`src/rtl/calendar_pkg.sv`:
```
// Shared types and BCD helpers for the calendar datapath.
package calendar_pkg;

    typedef logic [3:0] bcd_digit_t;

    typedef enum logic [2:0] {
        SUN = 3'd0,
        MON = 3'd1,
        TUE = 3'd2,
        WED = 3'd3,
        THU = 3'd4,
        FRI = 3'd5,
        SAT = 3'd6
    } weekday_t;

    localparam logic [7:0] FEB = 8'h02;
    localparam logic [7:0] APR = 8'h04;
    localparam logic [7:0] JUN = 8'h06;
    localparam logic [7:0] SEP = 8'h09;
    localparam logic [7:0] NOV = 8'h11;
    localparam logic [7:0] DEC = 8'h12;

    function automatic logic [7:0] days_in_month(input logic [7:0] month, input logic leap);
        case (month)
            FEB:                days_in_month = leap ? 8'h29 : 8'h28;
            APR, JUN, SEP, NOV: days_in_month = 8'h30;
            default:            days_in_month = 8'h31;
        endcase
    endfunction

    // Returns {carry, digit}; 9 rolls to 0 with carry set.
    function automatic logic [4:0] bcd_inc(input bcd_digit_t digit);
        if (digit == 4'd9)
            bcd_inc = {1'b1, 4'd0};
        else
            bcd_inc = {1'b0, digit + 4'd1};
    endfunction

    function automatic logic [7:0] bcd2_inc(input logic [7:0] value);
        logic [4:0] lo;
        lo = bcd_inc(value[3:0]);
        bcd2_inc = lo[4] ? {value[7:4] + 4'd1, 4'd0} : {value[7:4], lo[3:0]};
    endfunction

endpackage

```
`src/rtl/leap_year_bcd.sv`:
```
// Combinational Gregorian leap-year detector working directly on BCD digits.
module leap_year_bcd
    import calendar_pkg::*;
#(
    parameter int YEAR_DIGITS = 4
) (
    input  logic [4*YEAR_DIGITS-1:0] year,
    output logic                     leap
);

    // Two-digit number tens*10+ones is divisible by 4.
    function automatic logic m4(input bcd_digit_t t, input bcd_digit_t o);
        if (!t[0])
            m4 = (o == 4'd0) || (o == 4'd4) || (o == 4'd8);
        else
            m4 = (o == 4'd2) || (o == 4'd6);
    endfunction

    bcd_digit_t ones, tens, hundreds, thousands;
    logic       div4, div100, div400;

    assign ones      = year[3:0];
    assign tens      = year[7:4];
    assign hundreds  = year[11:8];
    assign thousands = year[15:12];

    // Digits above thousands never matter since 10000 is a multiple of 400.
    generate
        if (YEAR_DIGITS > 4) begin : g_upper
            logic unused_upper;
            assign unused_upper = ^year[4*YEAR_DIGITS-1:16];
        end
    endgenerate

    assign div4   = m4(tens, ones);
    assign div100 = (tens == 4'd0) && (ones == 4'd0);
    assign div400 = div100 && m4(thousands, hundreds);
    assign leap   = div4 && (!div100 || div400);

endmodule

```
`src/rtl/bcd_calendar_counter.sv`:
```
// Registered BCD year/month/day/weekday counter with validated parallel load.
module bcd_calendar_counter
    import calendar_pkg::*;
#(
    parameter int YEAR_DIGITS   = 4,
    parameter int RESET_YEAR    = 2000,
    parameter int RESET_WEEKDAY = 6
) (
    input  logic                     clk,
    input  logic                     rst_n,
    input  logic                     en,
    input  logic                     load,
    input  logic [4*YEAR_DIGITS-1:0] ld_year,
    input  logic [7:0]               ld_month,
    input  logic [7:0]               ld_day,
    input  logic [2:0]               ld_weekday,
    output logic [4*YEAR_DIGITS-1:0] year,
    output logic [7:0]               month,
    output logic [7:0]               day,
    output logic [2:0]               weekday,
    output logic                     leap,
    output logic                     eoy,
    output logic                     wrap,
    output logic                     ld_err
);

    localparam int YW = 4 * YEAR_DIGITS;

    function automatic logic [YW-1:0] dec_to_bcd(input int unsigned value);
        logic [YW-1:0] r;
        int unsigned   v;
        r = '0;
        v = value;
        for (int i = 0; i < YEAR_DIGITS; i++) begin
            r[4*i +: 4] = 4'(v % 10);
            v = v / 10;
        end
        return r;
    endfunction

    localparam logic [YW-1:0] RESET_YEAR_BCD = dec_to_bcd(RESET_YEAR);
    localparam weekday_t      RESET_WD       = weekday_t'(3'(RESET_WEEKDAY));

    logic [YW-1:0] year_q, year_d, year_inc;
    logic [7:0]    month_q, month_d, day_q, day_d;
    weekday_t      weekday_q, weekday_d;
    logic          eoy_q, eoy_d, wrap_q, wrap_d, ld_err_q, ld_err_d;
    logic          year_carry, cur_leap, ld_leap, ld_nibbles_ok, ld_ok;

    leap_year_bcd #(.YEAR_DIGITS(YEAR_DIGITS)) u_cur_leap (.year(year_q),  .leap(cur_leap));
    leap_year_bcd #(.YEAR_DIGITS(YEAR_DIGITS)) u_ld_leap  (.year(ld_year), .leap(ld_leap));

    // Ripple-carry BCD increment of the whole year; final carry means all-9s wrapped.
    always_comb begin
        year_inc   = year_q;
        year_carry = 1'b1;
        for (int i = 0; i < YEAR_DIGITS; i++) begin
            if (year_carry)
                {year_carry, year_inc[4*i +: 4]} = bcd_inc(year_q[4*i +: 4]);
        end
    end

    always_comb begin
        ld_nibbles_ok = (ld_month[3:0] <= 4'd9) && (ld_month[7:4] <= 4'd9) &&
                        (ld_day[3:0] <= 4'd9)   && (ld_day[7:4] <= 4'd9);
        for (int i = 0; i < YEAR_DIGITS; i++) begin
            if (ld_year[4*i +: 4] > 4'd9)
                ld_nibbles_ok = 1'b0;
        end
    end

    assign ld_ok = ld_nibbles_ok &&
                   (ld_month >= 8'h01) && (ld_month <= DEC) &&
                   (ld_day >= 8'h01) && (ld_day <= days_in_month(ld_month, ld_leap)) &&
                   (ld_weekday <= 3'd6);

    always_comb begin
        year_d    = year_q;
        month_d   = month_q;
        day_d     = day_q;
        weekday_d = weekday_q;
        eoy_d     = 1'b0;
        wrap_d    = 1'b0;
        ld_err_d  = 1'b0;
        if (load) begin
            if (ld_ok) begin
                year_d    = ld_year;
                month_d   = ld_month;
                day_d     = ld_day;
                weekday_d = weekday_t'(ld_weekday);
            end else begin
                ld_err_d = 1'b1;
            end
        end else if (en) begin
            weekday_d = (weekday_q == SAT) ? SUN : weekday_t'(weekday_q + 3'd1);
            if (day_q != days_in_month(month_q, cur_leap)) begin
                day_d = bcd2_inc(day_q);
            end else begin
                day_d = 8'h01;
                if (month_q != DEC) begin
                    month_d = bcd2_inc(month_q);
                end else begin
                    month_d = 8'h01;
                    year_d  = year_inc;
                    eoy_d   = 1'b1;
                    wrap_d  = year_carry;
                end
            end
        end
    end

    always_ff @(posedge clk) begin
        if (!rst_n) begin
            year_q    <= RESET_YEAR_BCD;
            month_q   <= 8'h01;
            day_q     <= 8'h01;
            weekday_q <= RESET_WD;
            eoy_q     <= 1'b0;
            wrap_q    <= 1'b0;
            ld_err_q  <= 1'b0;
        end else begin
            year_q    <= year_d;
            month_q   <= month_d;
            day_q     <= day_d;
            weekday_q <= weekday_d;
            eoy_q     <= eoy_d;
            wrap_q    <= wrap_d;
            ld_err_q  <= ld_err_d;
        end
    end

    assign year    = year_q;
    assign month   = month_q;
    assign day     = day_q;
    assign weekday = weekday_q;
    assign leap    = cur_leap;
    assign eoy     = eoy_q;
    assign wrap    = wrap_q;
    assign ld_err  = ld_err_q;

endmodule

```
`config.mk`:
```
export PLATFORM = asap7
export DESIGN_NAME = bcd_calendar_counter
export DESIGN_NICKNAME = d
export VERILOG_FILES = /design/src/rtl/calendar_pkg.sv /design/src/rtl/leap_year_bcd.sv /design/src/rtl/bcd_calendar_counter.sv
export SDC_FILE = /design/constraint.sdc
export NUM_CORES = 1
export LEC_CHECK = 0
export BUFFER_PORTS_ARGS = -buffer_cell BUFx3_ASAP7_75t_R
export CORE_MARGIN = 0.75
export CORE_UTILIZATION = 28
export CORNER = WC
export DETAILED_ROUTE_END_ITERATION = 12
export GPL_TIMING_DRIVEN = 0
export HOLD_SLACK_MARGIN = 2.0
export MAX_ROUTING_LAYER = M5
export PLACE_DENSITY_LB_ADDON = 0.25
export SLEW_MARGIN = 25
export SYNTH_ARGS = -nofsm -noshare
export SYNTH_HDL_FRONTEND = slang
export SYNTH_SLANG_ARGS = --single-unit
```
`constraint.sdc`:
```
# times in ps, capacitances in fF
create_clock -name clk -period 570 [get_ports clk]
set_input_delay 28.5 -clock clk [delete_from_list [all_inputs] [get_ports clk]]
set_output_delay 28.5 -clock clk [all_outputs]
set_load 2 [all_outputs]
```
Word level (Yosys, flattened, before mapping)
Cells that the tools add are included.
Widths: inputs -> output; s select.
{"block": "op_classes", "addsub": 9, "n_lt_le_gt_ge": 13, "n_eq_ne": 40, "muxes": 54, "n_bitwise": 3, "reduce_logical": 53}
{"operator": "$mux 8", "n": 13}
{"operator": "$mux 16", "n": 5}
{"operator": "$mux 5", "n": 13}
{"operator": "$eq 4x4->1 const B", "n": 10}
{"operator": "$add 4x1->4 const B", "n": 8}
{"operator": "$eq 4x3->1 const B", "n": 8}
{"operator": "$eq 8x3->1 const B", "n": 4}
{"operator": "$logic_not 4->1", "n": 6}
{"operator": "$pmux 5 s2", "n": 2}
{"operator": "$eq 4x2->1 const B", "n": 4}
{"operator": "$eq 8x2->1 const B", "n": 2}
{"operator": "$eq 8x4->1 const B", "n": 2}
{"operator": "$eq 8x5->1 const B", "n": 2}
{"operator": "$ge 8x1->1 const B", "n": 2}
{"operator": "$gt 4x4->1 const B", "n": 4}
{"operator": "$le 4x4->1 const B", "n": 4}
{"operator": "$reduce_and 5->1", "n": 3}
{"operator": "$logic_and 1x1->1", "n": 14}
{"operator": "$logic_or 1x1->1", "n": 14}
{"operator": "$mux 1", "n": 14}
{"operator": "$mux 3", "n": 4}
{"operator": "$mux 4", "n": 3}
{"operator": "$reduce_or 4->1", "n": 3}
{"operator": "$le 8x5->1 const B", "n": 1}
{"operator": "16 further kinds", "n": 27}
{"block": "totals", "ff_bits": 38, "inputBits": 39, "out_inout_bits": 39, "word_cells": 184}

Logic depth before layout (Yosys ltp)
Gate-level depths: netlist (run 1).
{"block": "depth", "ltp_word": 20, "mapped_depth": 12, "ltp_nobuf": 8}

Hierarchy
From an unflattened synthesis (run 1), not the netlist that was laid out.
{"block": "unflattened", "hier_cells": 425, "hier_area_um2": 47.764}
{"module": "bcd_calendar_counter", "n_inst": 1, "cells_per_inst": 401, "area_each_um2": 45.140, "seq_area_each_um2": 11.081}
{"module": "leap_year_bcd", "n_inst": 2, "cells_per_inst": 12, "area_each_um2": 1.312, "seq_area_each_um2": 0.000}

Worst setup path after synthesis (run 1)
OpenSTA, ideal clock, no wires.
{"block": "synth_path", "path_type": "reg-to-reg", "startpoint": "reg month_q[5], in the netlist month[5]", "endpoint": "reg year_q[8], in the netlist year[8]", "arrival_ps": 531.5, "t_required_ps": 542.7, "slack_ps": 11.2, "path_stages_with_launch": 11, "cell_sequence": "DFFHQNx1 AND3x1 AND5x1 AND4x1 OA21x2 AO21x2 AND3x1 BUFx3 AO21x1 OA211x2 BUFx3"}
{"block": "synth_between", "elab_chain_len": 8}
{"item": "start: declaration", "line_no": "bcd_calendar_counter.sv:45", "rtl": "logic [7:0] month_q, month_d, day_q, day_d;"}
{"item": "start signal: assignment", "line_no": "bcd_calendar_counter.sv:123", "rtl": "month_q <= month_d;"}
{"item": "$eq 8x3->1, or another cell as far along", "line_no": "calendar_pkg.sv:24", "rtl": "case (month)"}
{"item": "$reduce_or 4->1", "line_no": "calendar_pkg.sv:24"}
{"item": "$pmux 5 s2", "line_no": "calendar_pkg.sv:24"}
{"item": "$mux 8", "line_no": "bcd_calendar_counter.sv:94", "rtl": "end else if (en) begin"}
{"item": "$mux 8", "line_no": "bcd_calendar_counter.sv:85", "rtl": "if (load) begin"}
{"item": "$ne 8x8->1", "line_no": "bcd_calendar_counter.sv:96", "rtl": "if (day_q != days_in_month(month_q, cur_leap)) begin"}
{"item": "$ne 2x2->1 (no source line)"}
{"item": "$reduce_and 5->1 (no source line) *"}
{"item": "end signal: assignment", "line_no": "bcd_calendar_counter.sv:122", "rtl": "year_q <= year_d;"}
{"item": "end: declaration", "line_no": "bcd_calendar_counter.sv:44", "rtl": "logic [YW-1:0] year_q, year_d, year_inc;"}
Every way passes the cells marked *; elsewhere a longest branch is shown, timed or not. The select of a mux whose other input is x is not followed.
A chain may end at the register's enable or synchronous reset.

Final worst setup path (run 1)
{"block": "layout_path", "startpoint": "reg month_q[1], in the netlist month[1]", "endpoint": "reg year_q[8], in the netlist year[8]"}
Same word-level chain as after synthesis.

==> results of run 1 <==
==> metrics by stage <==
step	area (um^2)	instances	hold WS (ps)
floorplan	48.4	432	57.1
global placement	57.8	603	90.4
detailed placement	57.8	603	90.2
CTS	59.6	624	2.20
global route	60.4	634	2.83
finish	60.4	634	3.78
==> per-layer routing <==
metal,global-route usage [%],up-vias
M1,-,1755
M2,19.0,2519
M3,15.7,310
M4,1.94,42
M5,1.85,0
M6,-,0
M7,-,-
==> cell type report <==
class | count | area share, %
Multi-Input combinational cell | 300 | 51.4
Sequential cell | 38 | 18.4
Timing Repair Buffer | 98 | 13.8
Buffer | 43 | 6.59
Tap cell | 96 | 4.64
Inverter | 51 | 3.89
Clock buffer | 6 | 1.04
Clock inverter | 2 | 0.241
==> synth_stat cells, types with 10 or more instances <==
| cell type | instances | area (um^2) |
|---|---|---|
| AO21x1 | 51 | 4.46 |
| INVx1 | 46 | 2.01 |
| DFFHQNx1 | 38 | 11.1 |
| AND3x1 | 30 | 2.62 |
| OA211x2 | 28 | 3.27 |
| OA21x2 | 27 | 2.76 |
| BUFx2 | 25 | 1.82 |
| NAND2x1 | 18 | 1.57 |
| OR3x1 | 18 | 1.57 |
| AND2x2 | 17 | 1.49 |
| NOR2x1 | 17 | 1.49 |
| AND4x1 | 12 | 1.22 |
| OR4x1 | 10 | 1.02 |
==> where the power goes <==
part           leakage, uW  switching [uW]  internal, uW
Clock               0.0123            23.1          16.1
Combinational        0.755            25.6          26.8
Sequential           0.102            2.06          65.1
==> cell families after synthesis <==
group,after synthesis,synth area share (%)
and+or+nand+nor,142,27.4
buffers and inverters,94,13.0
xor gates and xnor gates,7,2.35
AOI/OAI and AO/OA,151,34.4
DFF,38,22.9
==> sequential cells by signal, indices dropped and copies added (netlist names) <==
signal,count
wrap,1
eoy,1
ld_err,1
day,8
year,16
weekday,3
month,8
==> repair_timing <==
item,in CTS,in global routing
endpoints found under the setup margin,13,11
hold buffers,1,1
setup buffers,12,9
resized for setup,1,2
hold endpoints to repair,1,1
pin swaps,1,7
==> worst reg2reg max path, stage delays in order, from the launching register on <==
cell      delay, ps
DFFHQNx1        109
INVx2            36
AND5x1           75
AND4x1           60
OA21x2           44
AO21x2           45
AND3x1           42
BUFx3            40
AO21x1           32
OA211x2          38
BUFx3            24
==> how the worst min path moves through the flow <==
stage / from / endpoint / cells past startpoint
floorplan: en / eoy$_SDFF_PP0_ / 2
CTS: en / eoy$_SDFF_PP0_ / 3
finish: rst_n / eoy$_SDFF_PP0_ / 3
global placement: year[13]$_SDFFE_PN1P_ / year[13]$_SDFFE_PN1P_ / 1
detailed placement: year[13]$_SDFFE_PN1P_ / year[13]$_SDFFE_PN1P_ / 1
global route: ld_year[13] / year[13]$_SDFFE_PN1P_ / 4
==> qor.csv, run 1 <==
stage;metric;value;unit
clocking;tritoncts;built;
layout;multiInputGateArea;31.1;um^2
detailed_routing;m3_length;668;um
placement;globalplace.congestion;0.615;
worst_setup_path;cp.depth;10;
power;p_leak;0.870;uW
power;power_density;2640;mW/mm^2
floorplanning;start_util;28.5;%
floorplanning;core_area;170;um^2
synth;syn_area;48.4;um^2
synth;synthCells;432;
global_routing;grt_pass1_vias;4206;
timing;rsz0062_at_grt;yes;
layout;layout-drive-gt1-share;45.9;%
worst_setup_path;crit_arrival;628;ps
timing;worst_slew_pin_slew;125;ps
timing;finalSetupViolCount;0;
synth;async_reset_ff_share;0;%
layout;final_nets;576;
timing;maxSlewHeadroom;61.1;%
timing;drv_slew;0;
status;status;finished, final reports clean;
floorplanning;fp.dieH;14.7;um
detailed_routing;drtIter0Drc;121;
layout;area.sequential;11.1;um^2
layout;n_antenna_cell;0;
flow_run;maxCapViolations;0;
synth;synth_seq_cells;38;
worst_setup_path;r2r-end;year[8]$_SDFFE_PN0P_;
clocking;htree_levels;2;
detailed_routing;wl_m4;123;um
clocking;cts_buffer_depth;2;
layout;areaGrowthSynthToFinish;24.7;%
timing;layout_worst_path_cycle_share;98.4;%
layout;utilization;35.5;%
detailed_routing;top_layer;M5;
worst_setup_path;r2r_setup_slack;9;ps
synth;synth.distinct_cells;40;
worst_setup_path;r2r_cells;10;
placement;hpwl;1080;um
clocking;cts_root_buf;BUFx4;
floorplanning;design.die.area;215;um^2
detailed_routing;wl;1430;um
clocking;clock_sinks;38;
detailed_routing;first_pass_iters;4;
global_routing;grt_first_pass_wirelength;2130;um
global_routing;grt_max_degree;13;
timing;period_minus_slack;561;ps
floorplanning;io_pins;78;
clocking;numCtsBuffers;5;
detailed_routing;viasPerCell;7.30;
min_path;hold_path.class;in -> reg;
worst_setup_path;critPathMaxFanout;8;
synth;synthFlopType;DFFHQNx1;
synth;ys_warn_count;1;
synth;seq_area_frac_synth;22.9;%
worst_setup_path;critPathMaxStageDelay;109;ps
timing;hold_viol;0;
layout;layout_commonest_cell;BUFx3;
floorplanning;die_w;14.7;um
layout;n_fill_cell;900;
timing;finClkSkew;5.41;ps
power;ir_worst_vdd;0.852;mV
worst_setup_path;criticalPathCategory;reg -> reg;
layout;final_cell_mix;BUFx3, AO21x1, INVx1;
worst_setup_path;crit_family;simple AND/OR/NAND/NOR gates;
worst_setup_path;path_buf_inv;3;
worst_setup_path;crit_path_end_kind;register;
detailed_routing;wl_per_cell;2.25;um
detailed_routing;antenna_left;0;
global_routing;grt_remaining_overflow;0;
timing;finalSetupTns;0;ps
clocking;clk_latency;84;ps
worst_setup_path;crit_chain;INVx2, AND5x1, AND4x1, OA21x2, AO21x2, AND3x1, BUFx3, AO21x1, OA211x2, BUFx3;
synth;syn_nets;471;
worst_setup_path;critPathSlowestCell;DFFHQNx1;
synth;syn_area_per_cell;0.112;um^2
worst_setup_path;endpoint;year[8]$_SDFFE_PN0P_;
worst_setup_path;worstReg2RegStart;month[1]$_SDFFE_PN0P_;
detailed_routing;wl_m2;594;um
worst_setup_path;start_kind;register;
timing;clock.fmax;1.78;GHz
detailed_routing;routed-via-count;4626;
power;power;160;uW
placement;post-place-ws;-24.6;ps
global_routing;grt_usage;10.3;%
detailed_routing;drc;0;
worst_setup_path;crit_start;month[1]$_SDFFE_PN0P_;
clocking;clkTransAtPathRegs;38;ps
worst_setup_path;critPathMostFrequentCell;BUFx3;
timing;layout_setup_ws;9.23;ps
floorplanning;rows;48;
placement;portBuffers;75;
worst_setup_path;cp.required;638;ps
No activity file was read; power rests on OpenSTA's default activity.
==> run 2: changes to the inputs <==
- CORE_MARGIN: 0.75 -> 2
- clock period: 570 -> 675 ps (I/O delays scaled with it)
==> qor.csv, run 2 (synthesis gave the netlist of run 1 again) <==
stage;metric;value;unit;change
worst_setup_path;worstReg2RegStart;month[5]$_SDFFE_PN0P_;;was month[1]$_SDFFE_PN0P_
detailed_routing;routed-via-count;4496;;was 4,626
floorplanning;rows;48;;unchanged
global_routing;grt_usage;7.75;%;was 10.3%
power;power_frac_seq;43.8;%;was 42.2%
clocking;htree_levels;2;;unchanged
layout;areaGrowthSynthToFinish;20.7;%;was 24.7%
timing;drv_slew;0;;unchanged
worst_setup_path;criticalPathCategory;reg -> reg;;unchanged
layout;largest_reg_flops;16;;unchanged
power;clock_power_share;23.3;%;was 24.6%
timing;period_minus_slack;600;ps;was 561 ps
floorplanning;io_pins;78;;unchanged
detailed_routing;first_pass_iters;4;;unchanged
power;switchingPower;40.5;uW;was 50.7 uW
worst_setup_path;crit_path_end_kind;register;;unchanged
global_routing;grt_first_pass_wirelength;2250;um;was 2130 um
clocking;hold_buffers;0;;was 1
timing;maxSlewHeadroom;64.8;%;was 61.1%
timing;layout_worst_path_cycle_share;88.9;%;was 98.4%
timing;worst_slew_pin_slew;113;ps;was 125 ps
clocking;postCtsSetupBuffers;0;;was 12
power;power;131;uW;was 160 uW
clocking;tritoncts;built;;unchanged
clocking;cts_buffer_depth;2;;unchanged
power;p_leak;0.829;uW;was 0.870 uW
layout;n_antenna_cell;0;;unchanged
worst_setup_path;crit_start;month[5]$_SDFFE_PN0P_;;was month[1]$_SDFFE_PN0P_
detailed_routing;wl;1510;um;was 1430 um
clocking;numCtsBuffers;5;;unchanged
detailed_routing;drc;0;;unchanged
worst_setup_path;endpoint;year[8]$_SDFFE_PN0P_;;unchanged
layout;layout-drive-gt1-share;43.2;%;was 45.9%
placement;postPlaceCellArea;57.8;um^2;unchanged
layout;utilization;34.5;%;was 35.5%
worst_setup_path;start_kind;register;;unchanged
detailed_routing;viasPerCell;7.37;;was 7.30
timing;finalSetupTns;0;ps;unchanged
power;power_density;2230;mW/mm^2;was 2640 mW/mm^2
detailed_routing;wl_per_cell;2.47;um;was 2.25 um
timing;clock.fmax;1.67;GHz;was 1.78 GHz
power;switching_share;31.0;%;was 31.8%
worst_setup_path;r2r_setup_slack;75;ps;was 9 ps
layout;final_cell_mix;BUFx3, AO21x1, INVx1;;unchanged
global_routing;grt_remaining_overflow;0;;unchanged
timing;rsz0062_at_grt;no;;was yes
layout;final_nets;553;;was 576
power;combPwrFrac;33.0;%;was 33.3%
power;ir_worst_vdd;0.584;mV;was 0.852 mV
timing;finClkSkew;4.55;ps;was 5.41 ps
floorplanning;start_util;28.6;%;was 28.5%
floorplanning;design.die.area;294;um^2;was 215 um^2
clocking;clk_latency;83;ps;was 84 ps
placement;globalplace.congestion;0.621;;was 0.615
placement;portBuffers;75;;unchanged
global_routing;grt_max_degree;11;;was 13
timing;finalSetupViolCount;0;;unchanged
clocking;cts_root_buf;BUFx4;;unchanged
worst_setup_path;crit_arrival;666;ps;was 628 ps
flow_run;maxCapViolations;0;;unchanged
worst_setup_path;r2r-end;year[8]$_SDFFE_PN0P_;;unchanged
worst_setup_path;r2r_cells;10;;unchanged
detailed_routing;antenna_left;0;;unchanged
floorplanning;die_w;17.2;um;was 14.7 um
timing;holdWs;10.9;ps;was 3.78 ps
layout;fin_area;58.4;um^2;was 60.4 um^2
clocking;clock_sinks;38;;unchanged
min_path;hold_path.class;in -> reg;;unchanged
floorplanning;core_area;169;um^2;was 170 um^2
clocking;cts-resized-gates;0;;was 1
floorplanning;fp.dieH;17.2;um;was 14.7 um
status;status;finished, final reports clean;;unchanged
worst_setup_path;critPathMaxFanout;8;;unchanged
placement;hpwl;1200;um;was 1080 um
layout;layout_commonest_cell;BUFx3;;unchanged
timing;hold_viol;0;;unchanged
detailed_routing;drtIter0Drc;122;;was 121
power;power.internal;89.2;uW;was 108 uW
global_routing;grt_pass1_vias;4060;;was 4,206
clocking;clkTransAtPathRegs;35;ps;was 38 ps
worst_setup_path;cp.required;741;ps;was 638 ps
[run 2: changes by cell type in the layout (fill, tap and decap cells not counted)]
cell	previous run	this run
BUFx2	43	27
AO21x2	2	1
BUFx3	87	83
INVx3	3	1
BUFx4f	2	1
AO21x1	50	51
BUFx6f	10	9
[run 2: area by class of cell]
class	count	area (um^2)
buffer	43	3.95
multi-input combinational	300	31.0
inverter	51	2.35
sequential	38	11.1
fill	879	111
timing repair buffer	75	6.56
tap	96	2.80
clock buffer	7	0.656
[run 2: worst min-delay path by stage]
stage	startpoint	end	slack [ps]	cells past startpoint
6_report	ld_day[0]	day[0]$_SDFFE_PN1P_	11	4
3_5_place_dp	year[13]$_SDFFE_PN1P_	year[13]$_SDFFE_PN1P_	92	1
5_1_grt	en	eoy$_SDFF_PP0_	9	3
2_1_floorplan	en	eoy$_SDFF_PP0_	62	2
3_3_place_gp	year[13]$_SDFFE_PN1P_	year[13]$_SDFFE_PN1P_	91	1
4_1_cts	ld_day[0]	day[0]$_SDFFE_PN1P_	9	4
[run 2: power by group through the flow]
stage	clock network, uW	logic (uW)	registers, uW
after detailed placement	0	42.9	59.2
after CTS	30.5	43.1	57.1
after global routing	32.3	45.0	57.3
after global placement	0	42.8	59.2
after floorplan	0	29.5	58.9
final	30.4	43.1	57.1
[run 2: metrics by stage]
step | std cells | setup WS (ps)
6_report | 610 | 75.0
5_1_grt | 610 | 64.6
4_1_cts | 610 | 80.5
3_5_place_dp | 603 | 81.9
3_3_place_gp | 603 | 84.5
2_1_floorplan | 432 | 116
[run 2: metal layers]
layer  share of wire, %  wire length, um  up-vias  GRT usage, %
M5                  2.3               35        0          1.20
M6                    0                0        0             -
M7                    0                0        -             -
M3                   45              683      310          11.4
M4                   11              173       39          2.53
M1                    -                -     1708             -
M2                   41              615     2439          13.9
[run 2: worst max-delay path, stage by stage (launching register included)]
cell and delay, ps:
DFFHQNx1 115, AND3x1 57, AND5x1 75, AND4x1 60
OA21x2 49, AO21x2 49, AND3x1 43, BUFx3 40
AO21x1 31, OA211x2 38, BUFx3 24
==> run 3: changes to the inputs <==
- CELL_PAD_IN_SITES_DETAIL_PLACEMENT: default -> 1
- CELL_PAD_IN_SITES_GLOBAL_PLACEMENT: default -> 1
==> qor.csv, run 3 (synthesis gave the netlist of run 1 again) <==
stage;metric;value;unit;change
placement;postPlaceCellArea;57.8;um^2;unchanged
timing;maxSlewHeadroom;61.8;%;was 64.8%
worst_setup_path;critPathSlowestCell;DFFHQNx1;;unchanged
worst_setup_path;worstReg2RegStart;year[1]$_SDFFE_PN0P_;;was month[5]$_SDFFE_PN0P_
detailed_routing;wl_m2;680;um;was 615 um
layout;areaGrowthSynthToFinish;21.4;%;was 20.7%
timing;layout_worst_path_cycle_share;89.8;%;was 88.9%
worst_setup_path;r2r-end;day[4]$_SDFFE_PN0P_;;was year[8]$_SDFFE_PN0P_
layout;final_nets;553;;unchanged
worst_setup_path;start_kind;register;;unchanged
worst_setup_path;crit_chain;AND4x1, AND5x1, AO221x1, OA211x2, XNOR2x1, AOI21x1, AO221x1, OA211x2, BUFx3;;was AND3x1, AND5x1, AND4x1, OA21x2, AO21x2, AND3x1, BUFx3, AO21x1, OA211x2, BUFx3
layout;layout_commonest_cell;BUFx3;;unchanged
floorplanning;fp.dieH;17.2;um;unchanged
timing;rsz0062_at_grt;no;;unchanged
power;power_density;2400;mW/mm^2;was 2230 mW/mm^2
detailed_routing;wl_per_cell;2.64;um;was 2.47 um
timing;worst_slew_pin_slew;122;ps;was 113 ps
timing;finalSetupViolCount;0;;unchanged
worst_setup_path;path_buf_inv;1;;was 2
placement;portBuffers;75;;unchanged
detailed_routing;wl;1610;um;was 1510 um
worst_setup_path;critPathMaxFanout;9;;was 8
min_path;hold_path.class;in -> reg;;unchanged
clocking;cts_buffer_depth;2;;unchanged
clocking;postCtsSetupBuffers;0;;unchanged
timing;finalSetupTns;0;ps;unchanged
floorplanning;start_util;28.6;%;unchanged
global_routing;grt_usage;8.43;%;was 7.75%
floorplanning;die_w;17.2;um;unchanged
floorplanning;design.die.area;294;um^2;unchanged
worst_setup_path;criticalPathCategory;reg -> reg;;unchanged
detailed_routing;drtIter0Drc;127;;was 122
clocking;numCtsBuffers;5;;unchanged
worst_setup_path;cp.required;743;ps;was 741 ps
min_path;whs_path_depth;4;;unchanged
detailed_routing;top_layer;M5;;unchanged
clocking;tritoncts;built;;unchanged
placement;post-place-ws;76.2;ps;was 81.9 ps
detailed_routing;first_pass_iters;4;;unchanged
worst_setup_path;r2r_setup_slack;69;ps;was 75 ps
floorplanning;rows;48;;unchanged
detailed_routing;m3_length;713;um;was 683 um
status;status;finished, final reports clean;;unchanged
layout;layout-drive-gt1-share;43.3;%;was 43.2%
worst_setup_path;crit_path_end_kind;register;;unchanged
placement;hpwl;1260;um;was 1200 um
power;ir_worst_vdd;0.652;mV;was 0.584 mV
detailed_routing;viasPerCell;7.32;;was 7.37
detailed_routing;wl_m4;163;um;was 173 um
global_routing;grt_max_degree;13;;was 11
min_path;worstHoldEndpoint;day[0]$_SDFFE_PN1P_;;unchanged
timing;clock.fmax;1.65;GHz;was 1.67 GHz
clocking;hold_buffers;0;;unchanged
clocking;htree_levels;2;;unchanged
timing;hold_viol;0;;unchanged
clocking;clk_latency;86;ps;was 83 ps
clocking;cts-resized-gates;0;;unchanged
flow_run;maxCapViolations;0;;unchanged
detailed_routing;antenna_left;0;;unchanged
layout;n_fill_cell;1065;;was 879
worst_setup_path;crit_arrival;674;ps;was 666 ps
layout;n_antenna_cell;0;;unchanged
layout;fin_area;58.8;um^2;was 58.4 um^2
clocking;clkTransAtPathRegs;39;ps;was 35 ps
timing;period_minus_slack;606;ps;was 600 ps
layout;final_cell_mix;BUFx3, AO21x1, INVx1;;unchanged
global_routing;grt_pass1_vias;4255;;was 4,060
min_path;worstHoldStart;ld_day[0];;unchanged
worst_setup_path;crit_family;compound AO/OA/AOI/OAI gates;;was simple AND/OR/NAND/NOR gates
floorplanning;io_pins;78;;unchanged
layout;largest_reg_flops;16;;unchanged
detailed_routing;drc;0;;unchanged
worst_setup_path;r2r_cells;9;;was 10
worst_setup_path;critPathMaxStageDelay;119;ps;was 115 ps
detailed_routing;routed-via-count;4475;;was 4,496
placement;globalplace.congestion;0.630;;was 0.621
timing;drv_slew;0;;unchanged
clocking;clock_sinks;38;;unchanged
clocking;cts_root_buf;BUFx4;;unchanged
floorplanning;core_area;169;um^2;unchanged
global_routing;grt_first_pass_wirelength;2420;um;was 2250 um
timing;layout_setup_ws;69.1;ps;was 75.0 ps
timing;finClkSkew;4.79;ps;was 4.55 ps
global_routing;grt_remaining_overflow;0;;unchanged
power;p_leak;0.837;uW;was 0.829 uW
run 3: cell count changes in the layout (fill, tap and decap cells not counted), sizes merged:
cell,change
INV,+1
run 3: worst max path at each step:
stage	start	end	slack, ps	cells after the start
detailed placement	month[5]$_SDFFE_PN0P_	year[8]$_SDFFE_PN0P_	76	10
CTS	month[5]$_SDFFE_PN0P_	year[8]$_SDFFE_PN0P_	73	10
finish	year[1]$_SDFFE_PN0P_	day[4]$_SDFFE_PN0P_	69	9
floorplan	month[5]$_SDFFE_PN0P_	year[8]$_SDFFE_PN0P_	116	10
global placement	year[1]$_SDFFE_PN0P_	day[4]$_SDFFE_PN0P_	79	9
global route	year[1]$_SDFFE_PN0P_	day[4]$_SDFFE_PN0P_	54	9
run 3: power by group:
group / switching (uW) / internal (uW) / leakage, uW
combinational: 21.2 / 21.4 / 0.717
sequential: 2.04 / 55.0 / 0.102
clock: 20.2 / 20.7 / 0.0178
total: 43.4 / 97.1 / 0.837
run 3: final cells by class:
type,count,area [um^2],area share (%)
inverter,51,2.35,3.99
clock buffer,7,0.919,1.56
timing repair buffer,75,6.56,11.2
tap,96,2.80,4.76
clock inverter,1,0.0729,0.124
sequential,38,11.1,18.9
multi-input combinational,300,31.0,52.8
buffer,43,3.95,6.72
run 3: tightest hold or removal path: cells and delay by family:
family                 cells  cell delay [ps]
AOI/OAI and AO/OA          2               43
buffers and inverters      2               38
run 3: metal layers:
layer | global-route usage [%] | up-vias
M6 | - | 0
M5 | 1.82 | 0
M3 | 12.1 | 261
M4 | 2.51 | 40
M7 | - | -
M1 | - | 1709
M2 | 15.1 | 2465
run 3: per-stage QoR:
stage               instances  total power, uW  hold slack, ps  utilization, %
global placement          603              102            91.0            34.1
floorplan                 432             88.4            62.4               -
CTS                       611              142            2.80            34.7
detailed placement        603              103            93.8            34.1
finish                    611              141            5.70            34.7
global route              611              146            2.41            34.7
